[src/rtl/spi_master_sched.sv]
// Round-robin scheduler and SPI master engine sharing one SPI bus among NREQ requesters.
// Each requester posts a byte and a slave index. The winner is latched, shifted out MSB first
// in the latched CPOL/CPHA mode, and the received byte is returned with a one-cycle done pulse.
//
// Ports:
//   clk, rst       system clock, synchronous active-low reset
//   spcon_i        [0] enable, [1] cpha, [2] cpol
//   req_i          per-requester level request, held until done
//   req_data_i     tx byte of requester i at [8i+7:8i]
//   req_ssel_i     slave index of requester i at [SW*i +: SW]
//   gnt_o          one-hot grant, SETUP through HOLD
//   done_o         one-cycle pulse, rx_data_o valid
//   rx_data_o      received byte, held until next done
//   busy_o         high whenever not idle
//   sck_o, mosi_o, miso_i, ssn_o   SPI bus (ssn_o active low)
module spi_master_sched #(
  parameter int unsigned NREQ    = 4,
  parameter int unsigned NSLV    = 4,
  parameter int unsigned CLK_DIV = 4,
  localparam int unsigned SW     = $clog2(NSLV)
) (
  input  logic                 clk,
  input  logic                 rst,
  input  logic [7:0]           spcon_i,
  input  logic [NREQ-1:0]      req_i,
  input  logic [8*NREQ-1:0]    req_data_i,
  input  logic [SW*NREQ-1:0]   req_ssel_i,
  output logic [NREQ-1:0]      gnt_o,
  output logic                 done_o,
  output logic [7:0]           rx_data_o,
  output logic                 busy_o,
  output logic                 sck_o,
  output logic                 mosi_o,
  input  logic                 miso_i,
  output logic [NSLV-1:0]      ssn_o
);

  localparam int unsigned PW = $clog2(NREQ);
  localparam int unsigned CW = $clog2(CLK_DIV);

  typedef enum logic [1:0] {StIdle, StSetup, StXfer, StHold} state_e;

  state_e        state_q, state_d;
  logic [PW-1:0] ptr_q, ptr_d, win_q, win_d;
  logic [SW-1:0] ssel_q, ssel_d;
  logic          cpol_q, cpol_d, cpha_q, cpha_d;
  logic          sck_q, sck_d, mosi_q, mosi_d, done_q, done_d;
  logic [7:0]    tx_q, tx_d, rx_q, rx_d, rx_data_q, rx_data_d;
  logic [CW-1:0] cnt_q, cnt_d;
  logic [4:0]    edge_q, edge_d;  // sck edges already issued, 0..16

  // Round-robin search starting at ptr_q, wrapping at NREQ.
  logic          found;
  logic [PW-1:0] win_idx;
  logic [PW:0]   idx;
  always_comb begin
    found   = 1'b0;
    win_idx = '0;
    idx     = '0;
    for (int unsigned i = 0; i < NREQ; i++) begin
      idx = {1'b0, ptr_q} + (PW+1)'(i);
      if (idx >= (PW+1)'(NREQ)) idx = idx - (PW+1)'(NREQ);
      if (!found && req_i[idx[PW-1:0]]) begin
        found   = 1'b1;
        win_idx = idx[PW-1:0];
      end
    end
  end

  logic       tick, edge_fire, do_sample;
  logic [7:0] win_data;
  assign tick      = (cnt_q == CW'(CLK_DIV - 1));
  // Edge 1 lands at the end of SETUP; in XFER the interval after edge 16 issues no edge.
  assign edge_fire = tick && ((state_q == StSetup) || (state_q == StXfer && edge_q != 5'd16));
  // Odd edges (edge_q even) are leading; sample on leading for cpha=0, trailing for cpha=1.
  assign do_sample = ~edge_q[0] ^ cpha_q;
  assign win_data  = req_data_i[win_idx*8 +: 8];

  always_comb begin
    state_d   = state_q;
    ptr_d     = ptr_q;
    win_d     = win_q;
    ssel_d    = ssel_q;
    cpol_d    = cpol_q;
    cpha_d    = cpha_q;
    sck_d     = sck_q;
    mosi_d    = mosi_q;
    done_d    = 1'b0;
    tx_d      = tx_q;
    rx_d      = rx_q;
    rx_data_d = rx_data_q;
    cnt_d     = cnt_q;
    edge_d    = edge_q;

    unique case (state_q)
      StIdle: begin
        if (spcon_i[0] && found) begin
          state_d = StSetup;
          win_d   = win_idx;
          ssel_d  = req_ssel_i[win_idx*SW +: SW];
          cpol_d  = spcon_i[2];
          cpha_d  = spcon_i[1];
          sck_d   = spcon_i[2];
          cnt_d   = '0;
          edge_d  = '0;
          rx_d    = '0;
          if (!spcon_i[1]) begin
            mosi_d = win_data[7];
            tx_d   = {win_data[6:0], 1'b0};
          end else begin
            mosi_d = 1'b0;
            tx_d   = win_data;
          end
        end
      end
      StSetup, StXfer: begin
        cnt_d = tick ? '0 : cnt_q + CW'(1);
        if (tick && state_q == StSetup) state_d = StXfer;
        if (tick && state_q == StXfer && edge_q == 5'd16) state_d = StHold;
      end
      StHold: begin
        cnt_d = tick ? '0 : cnt_q + CW'(1);
        if (tick) begin
          state_d   = StIdle;
          done_d    = 1'b1;
          rx_data_d = rx_q;
          mosi_d    = 1'b0;
          ptr_d     = (win_q == PW'(NREQ - 1)) ? '0 : win_q + PW'(1);
        end
      end
      default: state_d = StIdle;
    endcase

    if (edge_fire) begin
      sck_d  = ~sck_q;
      edge_d = edge_q + 5'd1;
      if (do_sample) begin
        rx_d = {rx_q[6:0], miso_i};
      end else if (cpha_q || edge_q != 5'd15) begin
        // No shift after the final trailing edge in cpha=0.
        mosi_d = tx_q[7];
        tx_d   = {tx_q[6:0], 1'b0};
      end
    end
  end

  always_ff @(posedge clk) begin
    if (!rst) begin
      state_q   <= StIdle;
      ptr_q     <= '0;
      win_q     <= '0;
      ssel_q    <= '0;
      cpol_q    <= 1'b0;
      cpha_q    <= 1'b0;
      sck_q     <= 1'b0;
      mosi_q    <= 1'b0;
      done_q    <= 1'b0;
      tx_q      <= '0;
      rx_q      <= '0;
      rx_data_q <= '0;
      cnt_q     <= '0;
      edge_q    <= '0;
    end else begin
      state_q   <= state_d;
      ptr_q     <= ptr_d;
      win_q     <= win_d;
      ssel_q    <= ssel_d;
      cpol_q    <= cpol_d;
      cpha_q    <= cpha_d;
      sck_q     <= sck_d;
      mosi_q    <= mosi_d;
      done_q    <= done_d;
      tx_q      <= tx_d;
      rx_q      <= rx_d;
      rx_data_q <= rx_data_d;
      cnt_q     <= cnt_d;
      edge_q    <= edge_d;
    end
  end

  // Grant and selects decode from registered state only; an out-of-range ssel asserts nothing.
  always_comb begin
    gnt_o = '0;
    ssn_o = '1;
    if (state_q != StIdle) begin
      gnt_o[win_q] = 1'b1;
      for (int unsigned j = 0; j < NSLV; j++) begin
        if (ssel_q == SW'(j)) ssn_o[j] = 1'b0;
      end
    end
  end

  assign busy_o    = (state_q != StIdle);
  assign done_o    = done_q;
  assign rx_data_o = rx_data_q;
  assign sck_o     = sck_q;
  assign mosi_o    = mosi_q;

endmodule

[config.mk]
export PLATFORM = asap7
export DESIGN_NAME = spi_master_sched
export DESIGN_NICKNAME = d
export VERILOG_FILES = /design/src/rtl/spi_master_sched.sv
export SDC_FILE = /design/constraint.sdc
export NUM_CORES = 1
export LEC_CHECK = 0
export ABC_AREA = 1
export BUFFER_PORTS_ARGS = -buffer_cell BUFx2_ASAP7_75t_R
export CAP_MARGIN = 20
export CORE_MARGIN = 1
export CORE_UTILIZATION = 56
export CORNER = BC
export CTS_CLUSTER_DIAMETER = 15
export CTS_CLUSTER_SIZE = 10
export DETAILED_ROUTE_END_ITERATION = 10
export PLACE_DENSITY = 0.82
export SYNTH_ARGS = -nofsm -noshare
export SYNTH_HDL_FRONTEND = slang
export SYNTH_SLANG_ARGS = --single-unit
[constraint.sdc]
# times in ps, capacitances in fF
create_clock -name clk -period 370 [get_ports clk]
set_clock_uncertainty 10 [all_clocks]
set_input_delay 18.5 -clock clk [delete_from_list [all_inputs] [get_ports clk]]
set_output_delay 18.5 -clock clk [all_outputs]
set_load 5 [all_outputs]
==> key figures, run 1 <==
Outcome
  • Status: finished clean

Synthesis
  • Seq cells post-synth: 43
  • Netlist Area Pre-Place: 44.7 um^2
  • Post-synth top flop: DFFHQNx1
  • Yosys warnings: 1
  • Dominant cells by area after synthesis: DFFHQNx1 (28%), NAND2x1 (8.6%), OAI21x1 (8.3%)
  • Asr flop ratio synth: 0%
  • Syn Nets: 448
  • Seq/Total Area, Yosys: 28.0%
  • Synth top area share: 28.0%
  • Area leader, netlist: DFFHQNx1
  • Synth unique cells: 32
  • Cells after Synth: 393
  • Synthesized area per cell: 0.114 um^2
  • Most frequent cell after synthesis: INVx1
  • Commonest cells in the synthesized netlist: INVx1 (61), NAND2x1 (44), DFFHQNx1 (43)

Cells and area
  • N_diodes: 0
  • Layout Nets: 516
  • Ratio of cells with drive above 1 in the final layout: 35.7%
  • Area grow syn2layout: 14.8%
  • Area of the multi-input gates: 27.8 um^2
  • Finished layout cell area: 51.3 um^2
  • Flip-flop and latch area: 12.5 um^2
  • Fillers: 432

Min path
  • WHS Path Cells: 5
  • Worst hold path class: primary input to register
  • Worst Min Path Start: spcon_i[1]
  • Worst Hold End: tx_q[3]

Place
  • Port bufs: 69
  • DP Area: 50.3 um^2
  • Routability-driven placement congestion ratio: 0.546
  • Post-DP HPWL: 671 um

Drt
  • Total routed wirelength: 844 um
  • Average wire per standard cell: 1.60 um
  • DR WL M4: 64 um
  • Via count: 3441
  • M2 Routed Length: 326 um
  • Pre-antenna DRT Iters: 3
  • Iteration-0 DRC Markers: 35
  • Final ANT Viol Nets: 0
  • M3 WL: 408 um
  • Vias per inst: 6.54
  • Post-route DRC violation count: 0

Worst setup path
  • R2r setup slk: 35 ps
  • Worst-path maximum fanout: 28
  • Required time worst endpoint: 390 ps
  • R2r startpoint: ptr_q[0]
  • CP Class: register to register
  • Arr. time, crit path: 355 ps
  • CP startpoint kind: register
  • Capturing element type of the critical path: register
  • Reg-to-Reg End: tx_q[6]
  • Register-to-Register Path Depth: 14

STA
  • Final setup fails: 0
  • Setup TNS: 0 ps
  • Max_slew headroom: 69.4%
  • Final hold viol count: 0
  • RSZ-0062 raised after global routing: false
  • Period utilization: 90.6%
  • Final Max Tran Viols: 0
  • Pin slew with the least headroom to its limit: 98.0 ps
  • Peak Freq: 2.98 GHz
  • Min cycle time layout: 335 ps
  • Hold Slack: 3.44 ps

Floorplanning
  • Die X: 10.9 um
  • Die height: 10.9 um
  • Core Rows: 32
  • DIE AREA: 120 um^2
  • IO Pins: 75
  • Core area: 76.5 um^2
  • Initial Utilization: 58.4%

Pwr
  • Peak supply drop: 3750 uV
  • Static leakage: 33.0 nW
  • Pwr per Cell Area: 11300 nW/um^2
  • Final Total Pwr: 0.000582 W

CTS
  • CTS Sinks: 43
  • Post-CTS Resized: 0
  • CTS tree: done
  • CTS H-tree lvls: 2
  • Post-CTS setup buffers: 0
  • Clock Latency Late Sink: 39 ps
  • Clk buf depth: 2
  • Clock transition at the registers of the reported paths: 30 ps
  • Total CTS buffers: 5
  • Root Driver: BUFx2
  • CTS Hold Bufs: 5

GRT
  • Vias in the first global route: 3298
  • GR Overflow Total: 0
  • GRT Resource Usage Total: 8.79%
  • Largest net degree at the start of global routing: 34
  • First-pass GRT wire length: 1430 um

Run
  • Max cap viols: 0
layout make-up:
| cell class | count | share of cell area (%) |
|---|---|---|
| tap | 64 | 3.64 |
| multi-input combinational | 271 | 54.1 |
| clock buffer | 8 | 1.31 |
| sequential | 43 | 24.4 |
| timing repair buffer | 77 | 11.0 |
| inverter | 63 | 5.51 |
flip-flops by register name, indices dropped and copies added (netlist names):
register,cells
cnt_q,2
cpha_q,1
done_o,1
edge_q,5
mosi_o,1
ptr_q,2
rx_data_o,8
rx_q,8
sck_o,1
ssel_q,2
state_q,2
tx_q,8
win_q,2
layout by cell type (no fill, tap or decap), drive strengths merged, types with 3 or more instances in the layout:
cell    count
OA211       5
NOR3        3
OAI21      32
BUF        85
NAND2      44
NOR2       33
AND2       34
AO21       22
INV        63
DFFHQN     43
AO32       10
OR3         4
AOI22       3
OA21       30
AOI21      28
AND3       15
cells by family (layout without fill, tap and decap cells):
kind of cell	Yosys count	after routing	synth area share (%)
simple gates	136	136	28.6
compound gates	131	131	32.0
buf+inv	79	148	9.88
flops	43	43	28.0
xor+xnor	4	4	1.47
critical path, cell delays in order, from the launching register on:
cell and delay (ps):
DFFHQNx1 69, BUFx3 32, NAND2x1 15, INVx1 12
NOR2x1 9, NAND2x1 17, NOR2x2 15, NAND3x2 26
OAI21x1 14, BUFx3 31, NOR2x1 16, OAI21x1 9
NAND2x1 19, AOI21x1 10, AOI21x1 11
power breakdown:
group	internal, W	leakage [nW]	total (W)	switching [W]
clock	0.0000347	0.435	0.0000906	0.0000558
sequential	0.000209	7.05	0.000231	0.0000219
combinational	0.000104	25.6	0.000261	0.000157
metrics by stage:
step                setup slack [ps]  instances  util (%)
global route                    19.2        526      67.1
global placement                41.5        513      65.7
CTS                             34.5        526      67.1
detailed placement              36.0        513      65.7
finish                          34.9        526      67.1
floorplan                       95.7        393         -
per-layer routing:
| layer | up-vias | track usage, % | share of wire, % |
|---|---|---|---|
| M7 | - | 0 | 0 |
| M6 | 0 | 0 | 0 |
| M5 | 0 | 3.17 | 5.3 |
| M4 | 46 | 2.33 | 7.6 |
| M3 | 175 | 17.4 | 48 |
| M2 | 1803 | 19.9 | 39 |
| M1 | 1417 | - | - |
how the worst max path moves through the flow:
stage / from / end / slack, ps / cells after the start
2_1_floorplan: ptr_q[0] / tx_q[1] / 96 / 13
3_3_place_gp: ptr_q[0] / tx_q[1] / 41 / 14
3_5_place_dp: ptr_q[0] / tx_q[7] / 36 / 14
4_1_cts: ptr_q[0] / ssel_q[1] / 35 / 14
5_1_grt: ptr_q[0] / tx_q[6] / 19 / 14
6_report: ptr_q[0] / tx_q[6] / 35 / 14
Power figures use the tool's default switching activity.
==> run 2, diff against run 1 <==
- PLACE_DENSITY: 0.82 -> 0.81
==> run 2 against run 1 <==
  * Design area hardly changed
  * Final cell count is 0.19% lower
  * Total power is 1.2% higher
  * Critical path depth is 2 lower
  * Non-clock buffer count stayed put
  * Via count is 0.23% higher
  * Worst setup slack better by 11 ps
  * Sequential power hardly changed
  * Largest power group unchanged
  * Count of clock-buffer cells in the layout is 1 lower
  * Largest cell class unchanged
  * Maximum frequency is 3.4% higher
==> key figures, run 2 (same netlist as run 1, synthesis figures left out) <==
Outcome
  • Status: finished clean

CTS
  • Total CTS buffers: 5 (unchanged)
  • Root Driver: BUFx2
  • CTS Sinks: 43 (unchanged)
  • Clk buf depth: 2 (unchanged)
  • Clock transition at the registers of the reported paths: 28 ps (-2 ps)
  • CTS H-tree lvls: 2 (unchanged)
  • Post-CTS Resized: 0 (unchanged)
  • Clock Latency Late Sink: 40 ps (about the same)
  • CTS tree: done

Drt
  • Iteration-0 DRC Markers: 65 (+86%)
  • M3 WL: 392 um (-3.9%)
  • DR WL M4: 54 um (-16%)
  • Post-route DRC violation count: 0 (unchanged)
  • Via count: 3449 (+0.23%)
  • Average wire per standard cell: 1.59 um (-0.76%)
  • Total routed wirelength: 836 um (-0.95%)
  • M2 Routed Length: 336 um (+3.1%)
  • Vias per inst: 6.57 (+0.42%)
  • Pre-antenna DRT Iters: 2 (-1)
  • Final ANT Viol Nets: 0 (unchanged)

Worst setup path
  • Worst setup path startpoint: ptr_q[0]
  • Required time worst endpoint: 399 ps (+9 ps)
  • Slowest stage delay, CP: 67 ps (-2 ps)
  • Register-to-Register Path Depth: 12 (-2)
  • Setup crit end: ssel_q[1]
  • Slowest cell on the critical path: DFFHQNx1
  • Reg-to-Reg End: ssel_q[1]
  • CP Class: register to register
  • Arr. time, crit path: 353 ps (-2 ps)
  • CP startpoint kind: register
  • Cells along the critical path: BUFx3, XNOR2x1, OAI21x1, NAND2x1, NAND3x2, OAI21x1, BUFx3, AND2x2, AO21x1, AOI22x1, BUFx2, AOI21x1
  • Capturing element type of the critical path: register
  • R2r setup slk: 46 ps (+11 ps)
  • Worst-path maximum fanout: 28 (unchanged)
  • R2r startpoint: ptr_q[0]

Cells and area
  • Most frequent cells in the layout: BUFx2 (79), INVx1 (61), NAND2x1 (44), DFFHQNx1 (43), OAI21x1 (32)
  • Ratio of cells with drive above 1 in the final layout: 35.6% (-0.14 points)
  • Commonest non-fill, non-tap cell in the layout: BUFx2
  • Post-layout util: 67.1% (about the same)
  • Layout Nets: 516 (unchanged)
  • Area grow syn2layout: 14.9% (about the same)
  • N_diodes: 0 (unchanged)
  • Fillers: 436 (+0.93%)

Run
  • Max cap viols: 0 (unchanged)

Pwr
  • Peak supply drop: 3620 uV (-3.4%)
  • Pwr per Cell Area: 11500 nW/um^2 (+1.1%)
  • Static leakage: 33.1 nW (+0.30%)

STA
  • Final setup fails: 0 (unchanged)
  • Peak Freq: 3.08 GHz (+3.4%)
  • Pin slew with the least headroom to its limit: 95.0 ps (-3.05 ps)
  • Setup TNS: 0 ps (unchanged)
  • Final worst slack: 45.8 ps (+10.9 ps)
  • RSZ-0062 raised after global routing: false
  • Max_slew headroom: 70.3% (+0.95 points)
  • Period utilization: 87.6% (-2.9 points)
  • Final Max Tran Viols: 0 (unchanged)
  • Final hold viol count: 0 (unchanged)
  • Hold Slack: 1.30 ps (-2.14 ps)
  • Min cycle time layout: 324 ps (-10.9 ps)

GRT
  • Largest net degree at the start of global routing: 34 (unchanged)
  • Vias in the first global route: 3334 (+1.1%)
  • GRT Resource Usage Total: 8.62% (-0.17 points)
  • GR Overflow Total: 0 (unchanged)
  • First-pass GRT wire length: 1390 um (-2.7%)

Floorplanning
  • Core Rows: 32 (unchanged)
  • IO Pins: 75 (unchanged)
  • Die X: 10.9 um (unchanged)
  • Core area: 76.5 um^2 (unchanged)
  • Initial Utilization: 58.4% (unchanged)
  • DIE AREA: 120 um^2 (unchanged)
  • Die height: 10.9 um (unchanged)

Min path
  • Worst hold path class: primary input to register
  • WHS Path Cells: 5 (unchanged)

Place
  • Post-place setup slack: 46.2 ps (+10.2 ps)
  • Post-DP HPWL: 668 um (-0.46%)
  • Port bufs: 69 (unchanged)
  • Routability-driven placement congestion ratio: 0.558 (+2.2%)
## run 2: cell types whose count changed in the layout (fill, tap and decap cells not counted)
cell,delta
BUFx12,+1
BUFx2,-1
BUFx4f,-1
## run 2: critical path: cells and delay by family, from the launching register on
| family | cells | cell delay (ps) |
|---|---|---|
| xor+xnor | 1 | 23 |
| buf+inv | 3 | 83 |
| flops | 1 | 67 |
| simple gates | 3 | 76 |
| compound gates | 5 | 58 |
## run 2: repair_timing
action / in CTS / in global routing
setup buffers: 0 / 0
endpoints found under the hold margin: 3 / 0
endpoints found under the setup margin: 0 / 0
hold buffers: 5 / 0
## run 2: report_power, final
group	switching, W	leakage (nW)	internal, W	total (W)
Clock	0.0000554	0.533	0.0000431	0.0000985
Sequential	0.0000216	7.05	0.000209	0.000231
Combinational	0.000156	25.6	0.000104	0.000260
Total	0.000233	33.1	0.000357	0.000589
## run 2: worst min path at each step
stage               start           end
2_1_floorplan         rst  rx_data_o[0]
3_3_place_gp      tx_q[0]       tx_q[1]
3_5_place_dp      tx_q[0]       tx_q[1]
4_1_cts        spcon_i[1]       tx_q[6]
5_1_grt        spcon_i[1]       tx_q[6]
6_report       spcon_i[1]       tx_q[6]
## run 2: final cells by class
| cell class | instances | area, um^2 | area share, % |
|---|---|---|---|
| multi-input cells | 271 | 27.8 | 54.0 |
| repair buffers | 77 | 5.66 | 11.0 |
| clock buffers | 7 | 0.714 | 1.39 |
| flip-flops and latches | 43 | 12.5 | 24.4 |
| well taps | 64 | 1.87 | 3.63 |
| inverters | 63 | 2.83 | 5.51 |
## run 2: stage by stage
step,std cells,power (W),area (um^2)
after floorplan,393,0.000453,44.7
after global placement,513,0.000494,50.3
after detailed placement,513,0.000496,50.3
after CTS,525,0.000591,51.4
after global routing,525,0.000607,51.4
final,525,0.000589,51.4
## run 2: per-layer routing
metal | track usage, % | up-vias | share of wire, %
M7 | 0 | - | 0
M3 | 16.9 | 160 | 47
M2 | 19.1 | 1822 | 40
M4 | 2.13 | 51 | 6.5
M1 | - | 1416 | -
M5 | 3.90 | 0 | 6.3
M6 | 0 | 0 | 0
==> run 3, diff against run 2 <==
- ABC_AREA: 1 -> 0
- CORE_UTILIZATION: 56 -> 55
==> run 3 against run 2 <==
  * Worst hold slack improved by 1.7 ps
  * Synthesized cell count shrank 15%
  * Final cell count shrank 13%
  * Global-route usage hardly changed
  * Highest routed layer unchanged
  * Design area is 11% lower
  * Register-to-register slack improved by 56 ps
  * Non-clock buffer count decreased by 5
==> key figures, run 3 <==
Floorplanning
  • Die height: 10.5 um (-4.0%)
  • DIE AREA: 110 um^2 (-7.8%)
  • Core Rows: 31 (-3.1%)
  • Die X: 10.5 um (-4.0%)
  • Core area: 70.5 um^2 (-7.9%)
  • Initial Utilization: 56.4% (-2.1 points)
  • IO Pins: 75 (unchanged)

CTS
  • Post-CTS setup buffers: 0 (unchanged)
  • Clock transition at the registers of the reported paths: 30 ps (+2 ps)
  • Total CTS buffers: 5 (unchanged)
  • Post-CTS Resized: 0 (unchanged)
  • CTS Sinks: 43 (unchanged)
  • Root Driver: BUFx2
  • CTS Hold Bufs: 2 (-3)
  • CTS H-tree lvls: 2 (unchanged)
  • CTS tree: done
  • Clk buf depth: 2 (unchanged)
  • Clock Latency Late Sink: 40 ps (about the same)

Min path
  • Worst Min Path Start: spcon_i[0]
  • Worst hold path class: primary input to register

Pwr
  • Static leakage: 29.8 nW (-10%)
  • Peak supply drop: 2620 uV (-28%)
  • Pwr per Cell Area: 8010 nW/um^2 (-30%)

GRT
  • Vias in the first global route: 3006 (-9.8%)
  • GRT Resource Usage Total: 8.59% (-0.039 points)
  • Largest net degree at the start of global routing: 35 (+2.9%)
  • GR Overflow Total: 0 (unchanged)
  • First-pass GRT wire length: 1290 um (-7.6%)

Worst setup path
  • Worst-path maximum fanout: 21 (-25%)
  • R2r startpoint: ptr_q[0]
  • Arr. time, crit path: 289 ps (-64 ps)
  • Required time worst endpoint: 391 ps (-8 ps)
  • R2r setup slk: 102 ps (+56 ps)
  • CP startpoint kind: register
  • Worst setup path startpoint: ptr_q[0]
  • Capturing element type of the critical path: register
  • CP Class: register to register

STA
  • Final Max Tran Viols: 0 (unchanged)
  • Min cycle time layout: 268 ps (-55.9 ps)
  • Pin slew with the least headroom to its limit: 112 ps (+16.8 ps)
  • Final worst slack: 102 ps (+55.9 ps)
  • Final setup fails: 0 (unchanged)
  • Max_slew headroom: 65.1% (-5.3 points)
  • RSZ-0062 raised after global routing: false
  • Period utilization: 72.5% (-15 points)
  • Setup TNS: 0 ps (unchanged)
  • Peak Freq: 3.73 GHz (+21%)
  • Final hold viol count: 0 (unchanged)

Cells and area
  • Layout Nets: 452 (-12%)
  • Most frequent cells in the layout: BUFx2 (76), INVx1 (45), DFFHQNx1 (43), OA211x2 (42), NAND2x1 (30)
  • Area grow syn2layout: 15.1%
  • Post-layout util: 64.9% (-2.3 points)
  • N_diodes: 0 (unchanged)
  • Fillers: 412 (-5.5%)
  • Commonest non-fill, non-tap cell in the layout: BUFx2
  • Ratio of cells with drive above 1 in the final layout: 45.8% (+10 points)

Place
  • Post-DP HPWL: 588 um (-12%)
  • Post-place setup slack: 103 ps (+57.3 ps)
  • Routability-driven placement congestion ratio: 0.540 (-3.3%)
  • Port bufs: 69 (unchanged)

Synthesis
  • Seq cells post-synth: 43 (unchanged)
  • Netlist Area Pre-Place: 39.7 um^2 (-11%)
  • Yosys warnings: 1 (unchanged)
  • Dominant cells by area after synthesis: DFFHQNx1 (32%), OA211x2 (12%), NAND2x1 (6.6%)
  • Synth unique cells: 33 (+3.1%)
  • Commonest cells in the synthesized netlist: INVx1 (45), DFFHQNx1 (43), OA211x2 (42)
  • Post-synth top flop: DFFHQNx1
  • Synth top area share: 31.5% (+3.5 points)
  • Asr flop ratio synth: 0% (unchanged)
  • Synthesized area per cell: 0.118 um^2 (+4.0%)
  • Cells after Synth: 336 (-15%)
  • Most frequent cell after synthesis: INVx1
  • Syn Nets: 391 (-13%)
  • Seq/Total Area, Yosys: 31.5% (+3.5 points)
  • Area leader, netlist: DFFHQNx1

Drt
  • Average wire per standard cell: 1.63 um (+2.1%)
  • Pre-antenna DRT Iters: 4 (+2)
  • M3 WL: 329 um (-16%)
  • Iteration-0 DRC Markers: 95 (+46%)
  • Post-route DRC violation count: 0 (unchanged)
  • Final ANT Viol Nets: 0 (unchanged)
  • Via count: 3116 (-9.7%)
  • Total routed wirelength: 746 um (-11%)
  • M2 Routed Length: 291 um (-13%)
  • DR WL M4: 95 um (+76%)
  • Vias per inst: 6.79 (+3.3%)

Run
  • Max cap viols: 0 (unchanged)

Outcome
  • Status: finished clean
-- run 3: changes by cell type in the layout (fill, tap and decap cells not counted), moves of 4 or more --
| cell | change |
|---|---|
| OA21x2 | -17 |
| OA211x2 | +37 |
| NOR2x1 | -14 |
| AO21x1 | +5 |
| AO32x1 | -7 |
| AOI21x1 | -24 |
| AND3x1 | -6 |
| OR2x2 | +8 |
| AO221x1 | +7 |
| OR3x1 | +17 |
| AND2x2 | -4 |
| NAND2x1 | -14 |
| OAI21x1 | -29 |
| INVx1 | -16 |
-- run 3: path summary, 6_finish.rpt --
check | cells after the start | end
hold reg to reg | 2 | mosi_o
hold / removal | 3 | cpha_q
setup / recovery | 6 | mosi_o
setup reg to reg | 6 | mosi_o
-- run 3: routing by layer --
metal	global-route usage (%)	part of all wire, %	up-vias
M7	0	0	-
M6	0	0	0
M5	2.64	3.9	0
M4	4.00	13	30
M3	16.0	44	187
M2	19.4	39	1619
M1	-	-	1280
-- run 3: metrics by stage --
| step | std cells | hold WS (ps) | instance area (um^2) | power, W |
|---|---|---|---|---|
| floorplan | 336 | 22.4 | 39.7 | 0.000259 |
| global placement | 450 | 36.3 | 44.9 | 0.000275 |
| detailed placement | 450 | 36.6 | 44.9 | 0.000276 |
| CTS | 459 | 2.18 | 45.7 | 0.000368 |
| global route | 459 | 1.56 | 45.7 | 0.000376 |
| finish | 459 | 3.03 | 45.7 | 0.000366 |
-- run 3: layout make-up --
class                   instances  area, um^2  share of cell area (%)
repair buffers                 72        5.26                    11.5
well taps                      62        1.81                    3.95
clock inverters                 1       0.102                   0.223
inverters                      46        2.03                    4.43
multi-input cells             229        23.4                    51.2
clock buffers                   6       0.598                    1.31
flip-flops and latches         43        12.5                    27.4
-- run 3: cell families after synthesis --
| group | after synthesis | share of synthesized area [%] |
|---|---|---|
| compound gates | 107 | 30.3 |
| xor+xnor | 2 | 0.844 |
| buf+inv | 64 | 9.57 |
| flops | 43 | 31.5 |
| simple gates | 120 | 27.7 |
-- run 3: worst max-delay path, cell delays in order, from the launching register on --
cell and delay [ps]:
DFFHQNx1 52, AO21x1 37, OAI21x1 57, AO211x2 33, OA31x2 22, AO32x1 18, AND4x2 25
-- run 3: power breakdown --
group	switching [W]	leakage (nW)	internal [W]
Clock	0.0000580	0.527	0.0000391
Sequential	0.00000592	7.05	0.000182
Combinational	0.0000388	22.2	0.0000428
